[src/rtl/var_clk_borrow_ctrl.sv]
// Variable-delay clock sequencer: origin phase by default, leading phase
// (borrow) for a bounded hold after repeated timing errors. Option: VAR_CLK_STATS_EN.
module var_clk_borrow_ctrl #(
  parameter int CNT_W  = 4,
  parameter int WIN_W  = 8,
  parameter int HOLD_W = 8
) (
  input  logic              clk,
  input  logic              rst_n,
  input  logic              en,
  input  logic              err_pulse,
  input  logic [CNT_W-1:0]  cfg_thresh,
  input  logic [WIN_W-1:0]  cfg_window,
  input  logic [HOLD_W-1:0] cfg_hold,
  input  logic [HOLD_W-1:0] cfg_cool,
  output logic              mode,
  output logic              delay_sel,
  output logic              borrow_active,
  output logic [CNT_W-1:0]  err_cnt,
  output logic [1:0]        state_o
`ifdef VAR_CLK_STATS_EN
  ,
  input  logic              stat_clr,
  output logic [15:0]       stat_borrows,
  output logic [15:0]       stat_errs
`endif
);

  typedef enum logic [1:0] {
    IDLE    = 2'd0,
    MONITOR = 2'd1,
    BORROW  = 2'd2,
    COOL    = 2'd3
  } state_e;

  state_e state_q, state_d;
  logic [CNT_W-1:0]  err_q, err_d;
  logic [WIN_W-1:0]  win_q, win_d;
  logic [HOLD_W-1:0] cnt_q, cnt_d;
  logic mode_q, sel_q, bor_q;

  logic [CNT_W:0]    err_sum;
  logic [CNT_W-1:0]  err_sat;
  logic [CNT_W-1:0]  thr_eff;
  logic              hit;
  logic              expire;
  logic [HOLD_W-1:0] hold_ld;
  logic [HOLD_W-1:0] cool_ld;

  // Threshold, window-expiry and latch-value helpers
  always_comb begin
    err_sum = {1'b0, err_q} + {{CNT_W{1'b0}}, err_pulse};
    err_sat = err_sum[CNT_W] ? '1 : err_sum[CNT_W-1:0];
    thr_eff = (cfg_thresh == '0) ? CNT_W'(1) : cfg_thresh;
    hit     = err_sum >= {1'b0, thr_eff};
    expire  = (cfg_window != '0) &&
              (win_q >= cfg_window - WIN_W'(1));
    hold_ld = (cfg_hold == '0) ? '0 : cfg_hold - HOLD_W'(1);
    cool_ld = cfg_cool - HOLD_W'(1);
  end

  // Next-state and counter logic
  always_comb begin
    state_d = state_q;
    err_d   = err_q;
    win_d   = win_q;
    cnt_d   = cnt_q;
    if (!en) begin
      state_d = IDLE;
      err_d   = '0;
      win_d   = '0;
      cnt_d   = '0;
    end else begin
      unique case (state_q)
        IDLE: begin
          state_d = MONITOR;
          err_d   = '0;
          win_d   = '0;
        end
        MONITOR: begin
          if (hit) begin
            state_d = BORROW;
            err_d   = err_sat;
            win_d   = '0;
            cnt_d   = hold_ld;
          end else if (expire) begin
            err_d = '0;
            win_d = '0;
          end else begin
            err_d = err_sat;
            if (cfg_window != '0) win_d = win_q + WIN_W'(1);
          end
        end
        BORROW: begin
          if (cnt_q != '0) begin
            cnt_d = cnt_q - HOLD_W'(1);
          end else if (cfg_cool == '0) begin
            state_d = MONITOR;
            err_d   = '0;
            win_d   = '0;
            cnt_d   = '0;
          end else begin
            state_d = COOL;
            cnt_d   = cool_ld;
          end
        end
        COOL: begin
          if (cnt_q != '0) begin
            cnt_d = cnt_q - HOLD_W'(1);
          end else begin
            state_d = MONITOR;
            err_d   = '0;
            win_d   = '0;
          end
        end
      endcase
    end
  end

  // State, counters and glitch-free cell controls registered from next state
  always_ff @(posedge clk or negedge rst_n) begin
    if (!rst_n) begin
      state_q <= IDLE;
      err_q   <= '0;
      win_q   <= '0;
      cnt_q   <= '0;
      mode_q  <= 1'b0;
      sel_q   <= 1'b1;
      bor_q   <= 1'b0;
    end else begin
      state_q <= state_d;
      err_q   <= err_d;
      win_q   <= win_d;
      cnt_q   <= cnt_d;
      mode_q  <= (state_d != IDLE);
      sel_q   <= (state_d != BORROW);
      bor_q   <= (state_d == BORROW);
    end
  end

  assign mode          = mode_q;
  assign delay_sel     = sel_q;
  assign borrow_active = bor_q;
  assign err_cnt       = err_q;
  assign state_o       = state_q;

`ifdef VAR_CLK_STATS_EN
  logic [15:0] sb_q, se_q;
  logic        bor_entry;

  assign bor_entry = (state_q == MONITOR) && (state_d == BORROW);

  // Saturating borrow-entry and error statistics; clear wins
  always_ff @(posedge clk or negedge rst_n) begin
    if (!rst_n) begin
      sb_q <= '0;
      se_q <= '0;
    end else if (stat_clr) begin
      sb_q <= '0;
      se_q <= '0;
    end else begin
      if (bor_entry && sb_q != 16'hFFFF) sb_q <= sb_q + 16'd1;
      if (en && err_pulse && se_q != 16'hFFFF) se_q <= se_q + 16'd1;
    end
  end

  assign stat_borrows = sb_q;
  assign stat_errs    = se_q;
`else
`endif

endmodule

[config.mk]
export PLATFORM = ihp-sg13g2
export DESIGN_NAME = var_clk_borrow_ctrl
export DESIGN_NICKNAME = d
export VERILOG_FILES = /design/src/rtl/var_clk_borrow_ctrl.sv
export SDC_FILE = /design/constraint.sdc
export NUM_CORES = 1
export LEC_CHECK = 0
export ABC_AREA = 0
export ABC_CLOCK_PERIOD_IN_PS = 3560
export BUFFER_PORTS_ARGS = -buffer_cell sg13g2_buf_2
export CELL_PAD_IN_SITES_DETAIL_PLACEMENT = 2
export CELL_PAD_IN_SITES_GLOBAL_PLACEMENT = 2
export CORE_ASPECT_RATIO = 1.5
export CORE_MARGIN = 24
export CORE_UTILIZATION = 39
export CTS_BUF_LIST = sg13g2_buf_4
export DETAILED_ROUTE_END_ITERATION = 8
export HOLD_SLACK_MARGIN = 0.08
export PLACE_DENSITY_LB_ADDON = 0.15
export SYNTH_ARGS = -nofsm -noshare
export SYNTH_HDL_FRONTEND = slang
export SYNTH_SLANG_ARGS = --single-unit
[constraint.sdc]
create_clock -name clk -period 3.56 [get_ports clk]
set_input_delay 0.356 -clock clk [delete_from_list [all_inputs] [get_ports clk]]
set_output_delay 0.356 -clock clk [all_outputs]
set_load 0.03 [all_outputs]
=== Word level (Yosys, flattened, before mapping) ===
Cells that the tools add are included.

* Reductions and logical operators: 11
* Bitwise logic cells: 0
* Muxes and demuxes: 30
* Shifts and indexed selects: 0
* Div/mod/pow operators: 0
* Add/sub/neg operators: 6
* Magnitude comparators: 2
* Multiply operators: 0
* Equality and inequality tests: 12

{| class="wikitable"
|+ Operators with widths
! kind !! count
|-
| $mux 8 || 13
|-
| $mux 4 || 8
|-
| $pmux 8 s4 || 1
|-
| $sub 8x1->8 const B || 4
|-
| $pmux 8 s3 || 1
|-
| $logic_not 8->1 || 2
|-
| $pmux 4 s4 || 1
|-
| $reduce_bool 8->1 || 2
|-
| $ne 3x3->1 const B || 5
|-
| $mux 2 || 5
|-
| $add 8x1->8 const B || 1
|-
| $ge 8x8->1 || 1
|-
| $pmux 2 s4 || 1
|-
| $eq 2x2->1 const B || 3
|-
| $reduce_and 3->1 || 2
|-
| $add 4x1->5 || 1
|-
| $ge 5x4->1 || 1
|-
| $ne 5x5->1 const B || 1
|-
| $logic_not 4->1 || 1
|-
| $ne 4x1->1 const B || 1
|-
| $reduce_and 4->1 || 1
|-
| $eq 2x1->1 const B || 1
|-
| $logic_not 2->1 || 1
|-
| $ne 2x2->1 const B || 1
|-
| 2 further kinds || 2
|}

* Bits in latches: 0
* Word-level logic and storage cells: 68
* Memories kept: 0
* Bits in read-only memories: 0
* Bits in registers: 25
* RAM bits: 0
* Output and inout port bits: 9

=== Longest topological paths before layout ===
Gate-level depths: netlist (run 1).

* Depth after elaboration: 7
* Mapped depth: 9

=== Worst setup path after synthesis (run 1) ===
OpenSTA, ideal clock, no wires.

* Path type: input port to flip-flop
* Start: input cfg_thresh[0]
* End: register win_q[7]
* Stages on the path: 9
* Setup slack: 1.975 ns
* Buffers on the path: 1
* Arrival: 1.462 ns
* Cell sequence: or2_2 -> o21ai_1 -> and3_1 -> nand3_1 -> a221oi_1 -> o21ai_1 -> buf_4 -> o21ai_1 -> nor2b_1

* Cells in the longest elaborated chain, start to end: 6
* Elaborated cells on any way between the ends: 8

{| class="wikitable"
|+ RTL lines
! element !! line !! RTL
|-
| start, declared || 12 || <nowiki>input logic [CNT_W-1:0] cfg_thresh,</nowiki>
|-
| $logic_not 4->1 || 54 || <nowiki>thr_eff = (cfg_thresh == '0) ? CNT_W'(1) : cfg_thresh;</nowiki>
|-
| $mux 4 (*) || 54 ||
|-
| $ge 5x4->1 (*) || 55 || <nowiki>hit = err_sum >= {1'b0, thr_eff};</nowiki>
|-
| $mux 8 || 81 || <nowiki>if (hit) begin</nowiki>
|-
| $pmux 8 s4 || 74 || <nowiki>unique case (state_q)</nowiki>
|-
| $mux 8 || 68 || <nowiki>if (!en) begin</nowiki>
|-
| end signal, assigned || 133 || <nowiki>win_q <= win_d;</nowiki>
|-
| end, declared || 38 || <nowiki>logic [WIN_W-1:0] win_q, win_d;</nowiki>
|}

Mark *: on every way between the ends. The rest lies on a longest branch, timed or not.
A chain may end at the register's enable or synchronous reset.

=== Worst setup path in the final report (run 1) ===
* Start: register err_q[0], in the netlist err_cnt[0]
* End: register win_q[2]

* Cells in the longest elaborated chain, start to end: 5
* Elaborated cells on any way between the ends: 7

{| class="wikitable"
|+ RTL lines
! element !! line !! RTL
|-
| start, declared || 37 || <nowiki>logic [CNT_W-1:0] err_q, err_d;</nowiki>
|-
| start signal, assigned || 132 || <nowiki>err_q <= err_d;</nowiki>
|-
| $add 4x1->5 (*) || 52 || <nowiki>err_sum = {1'b0, err_q} + {{CNT_W{1'b0}}, err_pulse};</nowiki>
|-
| $ge 5x4->1 (*) || 55 ||
|-
| $mux 8 || 81 ||
|-
| $pmux 8 s4 || 74 ||
|-
| $mux 8 || 68 ||
|}

Marked as above.

==> run summary, run 1 <==
worst-margin pin slew: 0.456 ns
multi-input logic area: 2340 µm²
Hold Path Depth: 2
WL per Instance: 27.0 µm
DR top layer: Metal4
Post-Synthesis Cells: 276
Sink Count: 25
Data arrival, critical path: 2.07 ns
Synth top area share: 33.3%
Setup Skew: 0.00268 ns
gpl congestion: 0.542
RSZ-0062 raised after global routing: no
Register-to-Register Setup Slack: 1.56 ns
initial antenna violation count: 0
first-pass GRT wire length: 14700 µm
Avg Inst Size Synth: 13.3 µm²
via count: 2129
Rel. slew slack: 81.8%
Pleak: 301 nW
die area: 21200 µm²
max-cap violation count: 0
CP Cell Sequence: buf_1 -> nand3_1 -> o21ai_1 -> and3_1 -> nand3_1 -> a221oi_1 -> o21ai_1 -> buf_1 -> nand2b_2 -> o21ai_1
Slew Limit Fails: 0
Critical Path Slowest Stage Cell: a221oi_1
power per cell area: 143 nW/µm²
Syn Nets: 308
RR Endpoint: win_q[2]$_DFFE_PN0P_
placed cells: 323
synth cell count leaders: 37 x o21ai_1, 28 x nor2_1, 25 x dfrbpq_1, 21 x nand2b_1, 19 x a21oi_1
Initial Util: 40.9%
Die Wd: 127 µm
Worst Path Buf+Inv: 2
Core Area: 8980 µm²
Synth area leader: dfrbpq_1
Tot GR Track Use: 5.99%
final hold viol count: 0
flops & latches, synth: 25
Tapcell Cnt: 0
Metal4 WL post-DR: 112 µm
status: complete, no violations
DRC: 0
I/O pin cnt: 41
HP Class: flip-flop to flip-flop
cts bufs inserted: 5
Post-CTS Setup Inserts: 0
Area growth syn-to-layout: 13.3%
htree depth: 2
Sequential Area: 1220 µm²
setup TNS: 0 ns
Clk Latency, worst-skew pair: 0.20 ns
max-fanout violation count: 0
Non-Filler Instances: 331
type of origin of the critical path: flip-flop
pin count of the biggest net entering global routing: 9
top post-synthesis cells by area: dfrbpq_1 33%, o21ai_1 9.1%, nor2_1 5.5%
number of gates resized after cts: 0
Worst Path Required: 3.63 ns
WP depth: 10
Synth Flop Type: dfrbpq_1
most common cell in the netlist: o21ai_1
FF-to-FF Start: err_cnt[0]$_DFFE_PN0P_
hpwl dp: 7520 µm
Tcrit/Tclk final: 56.1%
Post-Route WL: 8920 µm
achievable frequency: 501 MHz
CTS tree: built
ANT cells: 0
GRT overflow: 0
Die H: 167 µm
Nets: 362
routed length on Metal2: 5530 µm
Filler cells: 662
Worst R2R Path Depth: 10
Metal3 wire len: 3280 µm
number of global-route vias before repair: 2285
Util after Layout: 46.4%
sequential share of the synthesized area: 33.3%
Bufs on Longest Clock Path: 2
final setup vio count: 0
Worst-path clk slew: 0.05 ns
post-route antenna net violation count: 0
Synthesis Warnings: 1
CTS Root Cell: buf_4
TritonRoute pass-1 iters: 4
I/O Buffers: 40
CP endpoint kind: flip-flop
maximum VDD drop: 1500 µV
synth unique cells: 33
Tot Pwr: 0.000597 W
crit path time final: 2.00 ns
Hold Crit Start: cnt_q[3]$_DFFE_PN0P_
DR vias/cell: 6.43
worst hold endpoint: cnt_q[3]$_DFFE_PN0P_
Largest delay share family, worst path: compound AO/OA/AOI/OAI gates
cell mode on critical path: o21ai_1
critical path class: flip-flop to flip-flop
DR iter-0 viols: 126
cts hold-fix bufs: 0
CP Max Fanout: 8
crit-path max cell delay: 0.24 ns
proportion of layout cells with a drive suffix above 1: 16.9%
row count: 30
Mapped Area: 3680 µm²
-- through the flow --
step / instance area [µm²] / hold WS, ns / worst slack, ns
3_5_place_dp: 4080 / 0.333 / 1.49
6_report: 4160 / 0.352 / 1.56
3_3_place_gp: 4080 / 0.324 / 1.60
5_1_grt: 4160 / 0.388 / 1.31
2_1_floorplan: 3680 / 0.298 / 1.98
4_1_cts: 4160 / 0.349 / 1.56
-- placed cells by master, fill, tap and decap left out, drive strengths merged, types with 8 or more instances in the layout --
cell type   n
a21o       12
a21oi      19
a221oi     13
and2       12
buf        55
dfrbpq     25
inv        17
nand2      20
nand2b     23
nand3      14
nor2       29
nor2b       8
o21ai      37
-- cell type report --
| type | count | area share [%] |
|---|---|---|
| inverters | 14 | 1.83 |
| clock inverters | 3 | 0.392 |
| clock buffers | 5 | 1.74 |
| flip-flops and latches | 25 | 29.4 |
| repair buffers | 50 | 10.5 |
| multi-input cells | 234 | 56.2 |
-- flip-flops by register name (all words and copies together) (netlist names) --
| register | cells |
|---|---|
| cnt_q | 8 |
| err_cnt | 4 |
| win_q | 8 |
| delay_sel | 1 |
| borrow_active | 1 |
| mode | 1 |
| state_o | 2 |
-- cell families after synthesis --
| logic type | Yosys count | synth area share [%] |
|---|---|---|
| and+or+nand+nor | 134 | 33.5 |
| muxes | 2 | 0.987 |
| buffers and inverters | 17 | 3.06 |
| xor gates and xnor gates | 10 | 3.95 |
| AOI/OAI and AO/OA | 88 | 25.2 |
| DFF | 25 | 33.3 |
-- where the power goes --
group | switching, W | internal, W
Combinational | 0.0000510 | 0.0000366
Sequential | 0.00000505 | 0.000386
Clock | 0.0000631 | 0.0000545
Total | 0.000119 | 0.000477
-- worst min-delay path: cells and delay by family (launching register included) --
kind | cells | cell delay [ns]
compound gates | 1 | 0.07
flops | 1 | 0.20
buf+inv | 1 | 0.04
-- worst max-delay path by stage --
stage	startpoint	end	slack, ns
detailed placement	err_pulse	win_q[2]$_DFFE_PN0P_	1.49
CTS	err_cnt[0]$_DFFE_PN0P_	win_q[2]$_DFFE_PN0P_	1.56
global route	err_cnt[0]$_DFFE_PN0P_	cnt_q[5]$_DFFE_PN0P_	1.31
global placement	cfg_thresh[0]	win_q[1]$_DFFE_PN0P_	1.60
floorplan	cfg_thresh[0]	win_q[7]$_DFFE_PN0P_	1.98
finish	err_cnt[0]$_DFFE_PN0P_	win_q[2]$_DFFE_PN0P_	1.56
-- layer usage --
layer   up-vias  track usage, %
Metal3       29            7.55
Metal5        -               0
Metal4        0               0
Metal1     1123               -
Metal2      977            17.5
Power figures use the tool's default switching activity.
==> run 2, diff against run 1 <==
--- a/config.mk
+++ b/config.mk
@@ -6,13 +6,13 @@
 export NUM_CORES = 1
 export LEC_CHECK = 0
 export ABC_AREA = 0
-export ABC_CLOCK_PERIOD_IN_PS = 3560
+export ABC_CLOCK_PERIOD_IN_PS = 1690
 export BUFFER_PORTS_ARGS = -buffer_cell sg13g2_buf_2
 export CELL_PAD_IN_SITES_DETAIL_PLACEMENT = 2
 export CELL_PAD_IN_SITES_GLOBAL_PLACEMENT = 2
 export CORE_ASPECT_RATIO = 1.5
 export CORE_MARGIN = 24
-export CORE_UTILIZATION = 39
+export CORE_UTILIZATION = 32
 export CTS_BUF_LIST = sg13g2_buf_4
 export DETAILED_ROUTE_END_ITERATION = 8
 export HOLD_SLACK_MARGIN = 0.08
==> constraint.sdc (replaced) <==
create_clock -name clk -period 1.69 [get_ports clk]
set_input_delay 0.169 -clock clk [delete_from_list [all_inputs] [get_ports clk]]
set_output_delay 0.169 -clock clk [all_outputs]
set_load 0.03 [all_outputs]
==> run 2 against run 1 <==
  * Cell area rose by 6.4%
  * Sequential power increased by 110%
  * Global-route usage decreased by 0.70 points
  * Via count increased by 2.6%
  * Clock power up 100%
  * Sequential cell count did not move
  * Critical path type unchanged
  * Clock skew shrank 0.0012 ns
  * Highest routed layer unchanged
  * Total power grew 110%
==> run summary, run 2 (same netlist as run 1, synthesis figures left out) <==
Clk Latency, worst-skew pair: 0.19 ns
CTS tree: built
Reg power frac: 65.3%
Worst-path clk slew: 0.05 ns
Data arrival, critical path: 1.65 ns
number of global-route vias before repair: 2254
Area growth syn-to-layout: 20.5%
Setup Skew: 0.00150 ns
WL per Instance: 26.0 µm
Util after Layout: 39.5%
row count: 34
Die H: 179 µm
Worst Path Required: 1.77 ns
Net Sw Frac: 19.4%
most frequent cells in the layout: 44 x buf_2, 37 x o21ai_1, 32 x buf_1
hpwl dp: 7860 µm
pin count of the biggest net entering global routing: 9
CP Cell Sequence: nand3_1 -> buf_1 -> nor4_2 -> nand2b_2 -> nand3_1 -> a221oi_1 -> o21ai_1 -> buf_4 -> buf_1 -> o21ai_1 -> nor2b_1
max-cap violation count: 0
Slew Limit Fails: 0
routed length on Metal2: 5870 µm
switching power: 0.000245 W
first-pass GRT wire length: 14700 µm
power per cell area: 284 nW/µm²
maximum VDD drop: 1020 µV
Critical Path Slowest Stage Cell: a221oi_1
die area: 24300 µm²
max-fanout violation count: 0
Initial Util: 32.7%
Nets: 391
combinational power share: 15.8%
most common cell after layout, fill and taps aside: buf_2
Metal4 WL post-DR: 193 µm
Tapcell Cnt: 0
cts bufs inserted: 5
crit path time final: 1.58 ns
CP Max Fanout: 7
Non-Filler Instances: 360
crit-path max cell delay: 0.23 ns
I/O Buffers: 40
Pleak: 424 nW
RSZ-0062 raised after global routing: yes
HP Class: input pin to asynchronous set/reset pin
Core Area: 11200 µm²
Die Wd: 136 µm
via count: 2185
Clock power frac: 18.9%
Post-Route WL: 9370 µm
gpl congestion: 0.501
DR iter-0 viols: 125
critical path class: flip-flop to flip-flop
CTS Root Cell: buf_4
DR vias/cell: 6.07
final hold viol count: 0
I/O pin cnt: 41
Tot Pwr: 0.00126 W
TritonRoute pass-1 iters: 4
GRT overflow: 0
worst-margin pin slew: 0.257 ns
placed cells: 341
Tot GR Track Use: 5.29%
Bufs on Longest Clock Path: 2
Sink Count: 25
Internal Dissipation: 0.00102 W
CP endpoint kind: flip-flop
ANT cells: 0
Tcrit/Tclk final: 93.2%
final setup vio count: 0
achievable frequency: 635 MHz
setup TNS: 0 ns
Metal3 wire len: 3320 µm
Filler cells: 841
post-route antenna net violation count: 0
htree depth: 2
status: complete, no violations
Rel. slew slack: 89.7%
initial antenna violation count: 0
proportion of layout cells with a drive suffix above 1: 19.2%
DRC: 0
type of origin of the critical path: flip-flop
==> run 2: cell types whose count changed in the layout (fill, tap and decap cells not counted), sizes merged <==
cell / before / now
buf: 55 / 84
==> run 2: layout make-up <==
type / instances / area [µm²] / share of cell area [%]
flip-flops and latches: 25 / 1230 / 27.7
repair buffers: 79 / 675 / 15.2
inverters: 14 / 76.2 / 1.72
multi-input cells: 234 / 2360 / 53.3
clock inverters: 3 / 16.3 / 0.369
clock buffers: 5 / 72.6 / 1.64
==> run 2: path summary, 6_finish.rpt <==
| path | startpoint | end | cells after the start | slack (ns) |
|---|---|---|---|---|
| min reg2reg | win_q[0]$_DFFE_PN0P_ | win_q[0]$_DFFE_PN0P_ | 2 | 0.35 |
| min | rst_n | mode$_DFF_PN0_ | 1 | 0.22 |
| max | err_cnt[0]$_DFFE_PN0P_ | win_q[7]$_DFFE_PN0P_ | 11 | 0.11 |
| max reg2reg | err_cnt[0]$_DFFE_PN0P_ | win_q[7]$_DFFE_PN0P_ | 11 | 0.11 |
| max in group asynchronous | rst_n | err_cnt[1]$_DFFE_PN0P_ | 3 | 1.05 |
| min in group clk | en | mode$_DFF_PN0_ | 2 | 0.26 |
==> run 2: layer usage <==
| metal | share of wire, % | GRT usage, % |
|---|---|---|
| Metal2 | 63 | 15.7 |
| Metal3 | 35 | 6.38 |
| Metal4 | 2.1 | 0.191 |
| Metal5 | 0 | 0 |
==> run 2: power by group through the flow <==
stage	Combinational [W]	Clock [W]	Sequential [W]
2_1_floorplan	0.0000963	0	0.000840
3_3_place_gp	0.000191	0	0.000832
6_report	0.000200	0.000238	0.000822
4_1_cts	0.000195	0.000243	0.000822
5_1_grt	0.000224	0.000265	0.000823
3_5_place_dp	0.000195	0	0.000832
==> run 2: worst max-delay path, delay by kind of cell (launching register included) <==
kind	cells	cell delay, ns
buffers and inverters	3	0.29
AO/OA/AOI/OAI	3	0.43
flip-flops	1	0.20
AND/OR/NAND/NOR	5	0.54
==> run 2: repair_timing <==
| action | in CTS | in global routing |
|---|---|---|
| gates cloned | 0 | 0 |
| endpoints found under the setup margin | 7 | 21 |
| pin swaps | 1 | 13 |
| gates resized for setup | 0 | 10 |
| setup buffers | 1 | 10 |
| hold buffers | 0 | 0 |
==> run 2: per-stage QoR <==
step	setup WS (ns)	hold WS, ns	cell area (µm²)
after floorplan	0.111	0.201	3680
after global placement	0.0515	0.340	4220
after detailed placement	-0.0455	0.350	4220
after CTS	0.0633	0.216	4320
after global routing	-0.0671	0.215	4430
final	0.115	0.216	4430
==> run 3, diff against run 2 <==
--- a/config.mk
+++ b/config.mk
@@ -16,6 +16,7 @@
 export CTS_BUF_LIST = sg13g2_buf_4
 export DETAILED_ROUTE_END_ITERATION = 8
 export HOLD_SLACK_MARGIN = 0.08
+export MAX_ROUTING_LAYER = Metal4
 export PLACE_DENSITY_LB_ADDON = 0.15
 export SYNTH_ARGS = -nofsm -noshare
 export SYNTH_HDL_FRONTEND = slang
==> run 3 against run 2 <==
  * Routed wire length is 0.31% lower
  * Sequential share of layout area stayed put
  * Clock skew is 0.00053 ns lower
  * Combinational power hardly changed
  * Final cell count stayed put
  * Critical path type unchanged
==> run summary, run 3 (same netlist as run 1, synthesis figures left out) <==
Die Wd: 136 µm
CTS tree: built
Tot Pwr: 0.00126 W
critical path class: flip-flop to flip-flop
WL per Instance: 26.0 µm
pin count of the biggest net entering global routing: 9
Net Sw Frac: 19.4%
Setup Skew: 0.000975 ns
cts hold-fix bufs: 0
achievable frequency: 637 MHz
max-fanout violation count: 0
CP Max Fanout: 7
switching power: 0.000244 W
Pleak: 424 nW
I/O Buffers: 40
cts bufs inserted: 5
DR iter-0 viols: 116
hpwl dp: 7860 µm
Sink Count: 25
worst-margin pin slew: 0.258 ns
Clock power frac: 18.9%
RR Endpoint: win_q[7]$_DFFE_PN0P_
Nets: 391
Tot GR Track Use: 7.33%
maximum VDD drop: 1020 µV
DRC: 0
via count: 2174
worst setup margin: 0.120 ns
Die H: 179 µm
row count: 34
Area growth syn-to-layout: 20.5%
Data arrival, critical path: 1.65 ns
final hold viol count: 0
Register-to-Register Setup Slack: 0.12 ns
dpl ws: -0.0455 ns
max-cap violation count: 0
Metal3 wire len: 3340 µm
most common cell after layout, fill and taps aside: buf_2
post-route antenna net violation count: 0
CP endpoint kind: flip-flop
GRT overflow: 0
I/O pin cnt: 41
TritonRoute pass-1 iters: 4
number of global-route vias before repair: 2270
crit path time final: 1.57 ns
Slew Limit Fails: 0
first-pass GRT wire length: 14700 µm
status: complete, no violations
ANT cells: 0
proportion of layout cells with a drive suffix above 1: 19.2%
power per cell area: 284 nW/µm²
Tcrit/Tclk final: 92.9%
type of origin of the critical path: flip-flop
Rel. slew slack: 89.7%
gpl congestion: 0.618
htree depth: 2
die area: 24300 µm²
Bufs on Longest Clock Path: 2
Worst Path Required: 1.77 ns
Tapcell Cnt: 0
Core Area: 11200 µm²
most frequent cells in the layout: 44 x buf_2, 37 x o21ai_1, 32 x buf_1
Metal4 WL post-DR: 100 µm
Initial Util: 32.7%
Worst-path clk slew: 0.05 ns
routed length on Metal2: 5900 µm
Reg power frac: 65.3%
HP Class: input pin to asynchronous set/reset pin
FF-to-FF Start: err_cnt[0]$_DFFE_PN0P_
Post-Route WL: 9340 µm
DR vias/cell: 6.04
Clk Latency, worst-skew pair: 0.19 ns
Worst R2R Path Depth: 11
CTS Root Cell: buf_4
RSZ-0062 raised after global routing: yes
final setup vio count: 0
initial antenna violation count: 0
combinational power share: 15.9%
Internal Dissipation: 0.00102 W
[run 3: cell counts in the layout (fill, tap and decap cells not counted)]
Identical to the previous run, type by type.
[run 3: power by group through the flow]
stage / combinational (W) / clock [W] / sequential [W]
after floorplan: 0.0000963 / 0 / 0.000840
after global placement: 0.000191 / 0 / 0.000832
after detailed placement: 0.000195 / 0 / 0.000832
after CTS: 0.000195 / 0.000243 / 0.000822
after global routing: 0.000224 / 0.000265 / 0.000823
final: 0.000200 / 0.000238 / 0.000822
[run 3: final cells by class]
class                           instances  area (µm²)
Inverter                               14        76.2
Multi-Input combinational cell        234        2360
Timing Repair Buffer                   79         675
Clock inverter                          3        16.3
Fill cell                             841        6800
Sequential cell                        25        1230
Clock buffer                            5        72.6
[run 3: what timing repair did]
| action | CTS | global route |
|---|---|---|
| gates resized for setup | 0 | 10 |
| setup buffers | 1 | 10 |
| setup endpoints to repair | 7 | 21 |
| pin swaps | 1 | 13 |
[run 3: critical path, stage by stage (launching register included)]
cell	delay [ns]
dfrbpq_2	0.20
nand3_1	0.14
buf_1	0.11
nor4_2	0.08
nand2b_2	0.13
nand3_1	0.09
a221oi_1	0.22
o21ai_1	0.11
buf_4	0.10
buf_1	0.08
o21ai_1	0.09
nor2b_1	0.10
[run 3: stage by stage]
stage	TNS [ns]	area, µm²	utilization (%)	hold WS [ns]	cells
finish	0	4430	39.5	0.216	360
global route	-0.415	4430	39.5	0.216	360
CTS	0	4320	38.5	0.216	350
detailed placement	-0.252	4220	37.6	0.350	341
global placement	0	4220	37.6	0.340	341
floorplan	0	3680	-	0.201	276
[run 3: routing by layer]
metal   share of wire [%]  track usage (%)
Metal4                1.1            0.191
Metal5                  0                -
Metal3                 36             6.36
Metal2                 63             15.7
[run 3: worst max path at each step]
stage | startpoint | to
4_1_cts | err_cnt[1]$_DFFE_PN0P_ | cnt_q[3]$_DFFE_PN0P_
3_5_place_dp | cfg_thresh[0] | win_q[5]$_DFFE_PN0P_
6_report | err_cnt[0]$_DFFE_PN0P_ | win_q[7]$_DFFE_PN0P_
3_3_place_gp | cfg_thresh[0] | win_q[4]$_DFFE_PN0P_
5_1_grt | err_cnt[0]$_DFFE_PN0P_ | win_q[7]$_DFFE_PN0P_
2_1_floorplan | err_cnt[0]$_DFFE_PN0P_ | win_q[7]$_DFFE_PN0P_
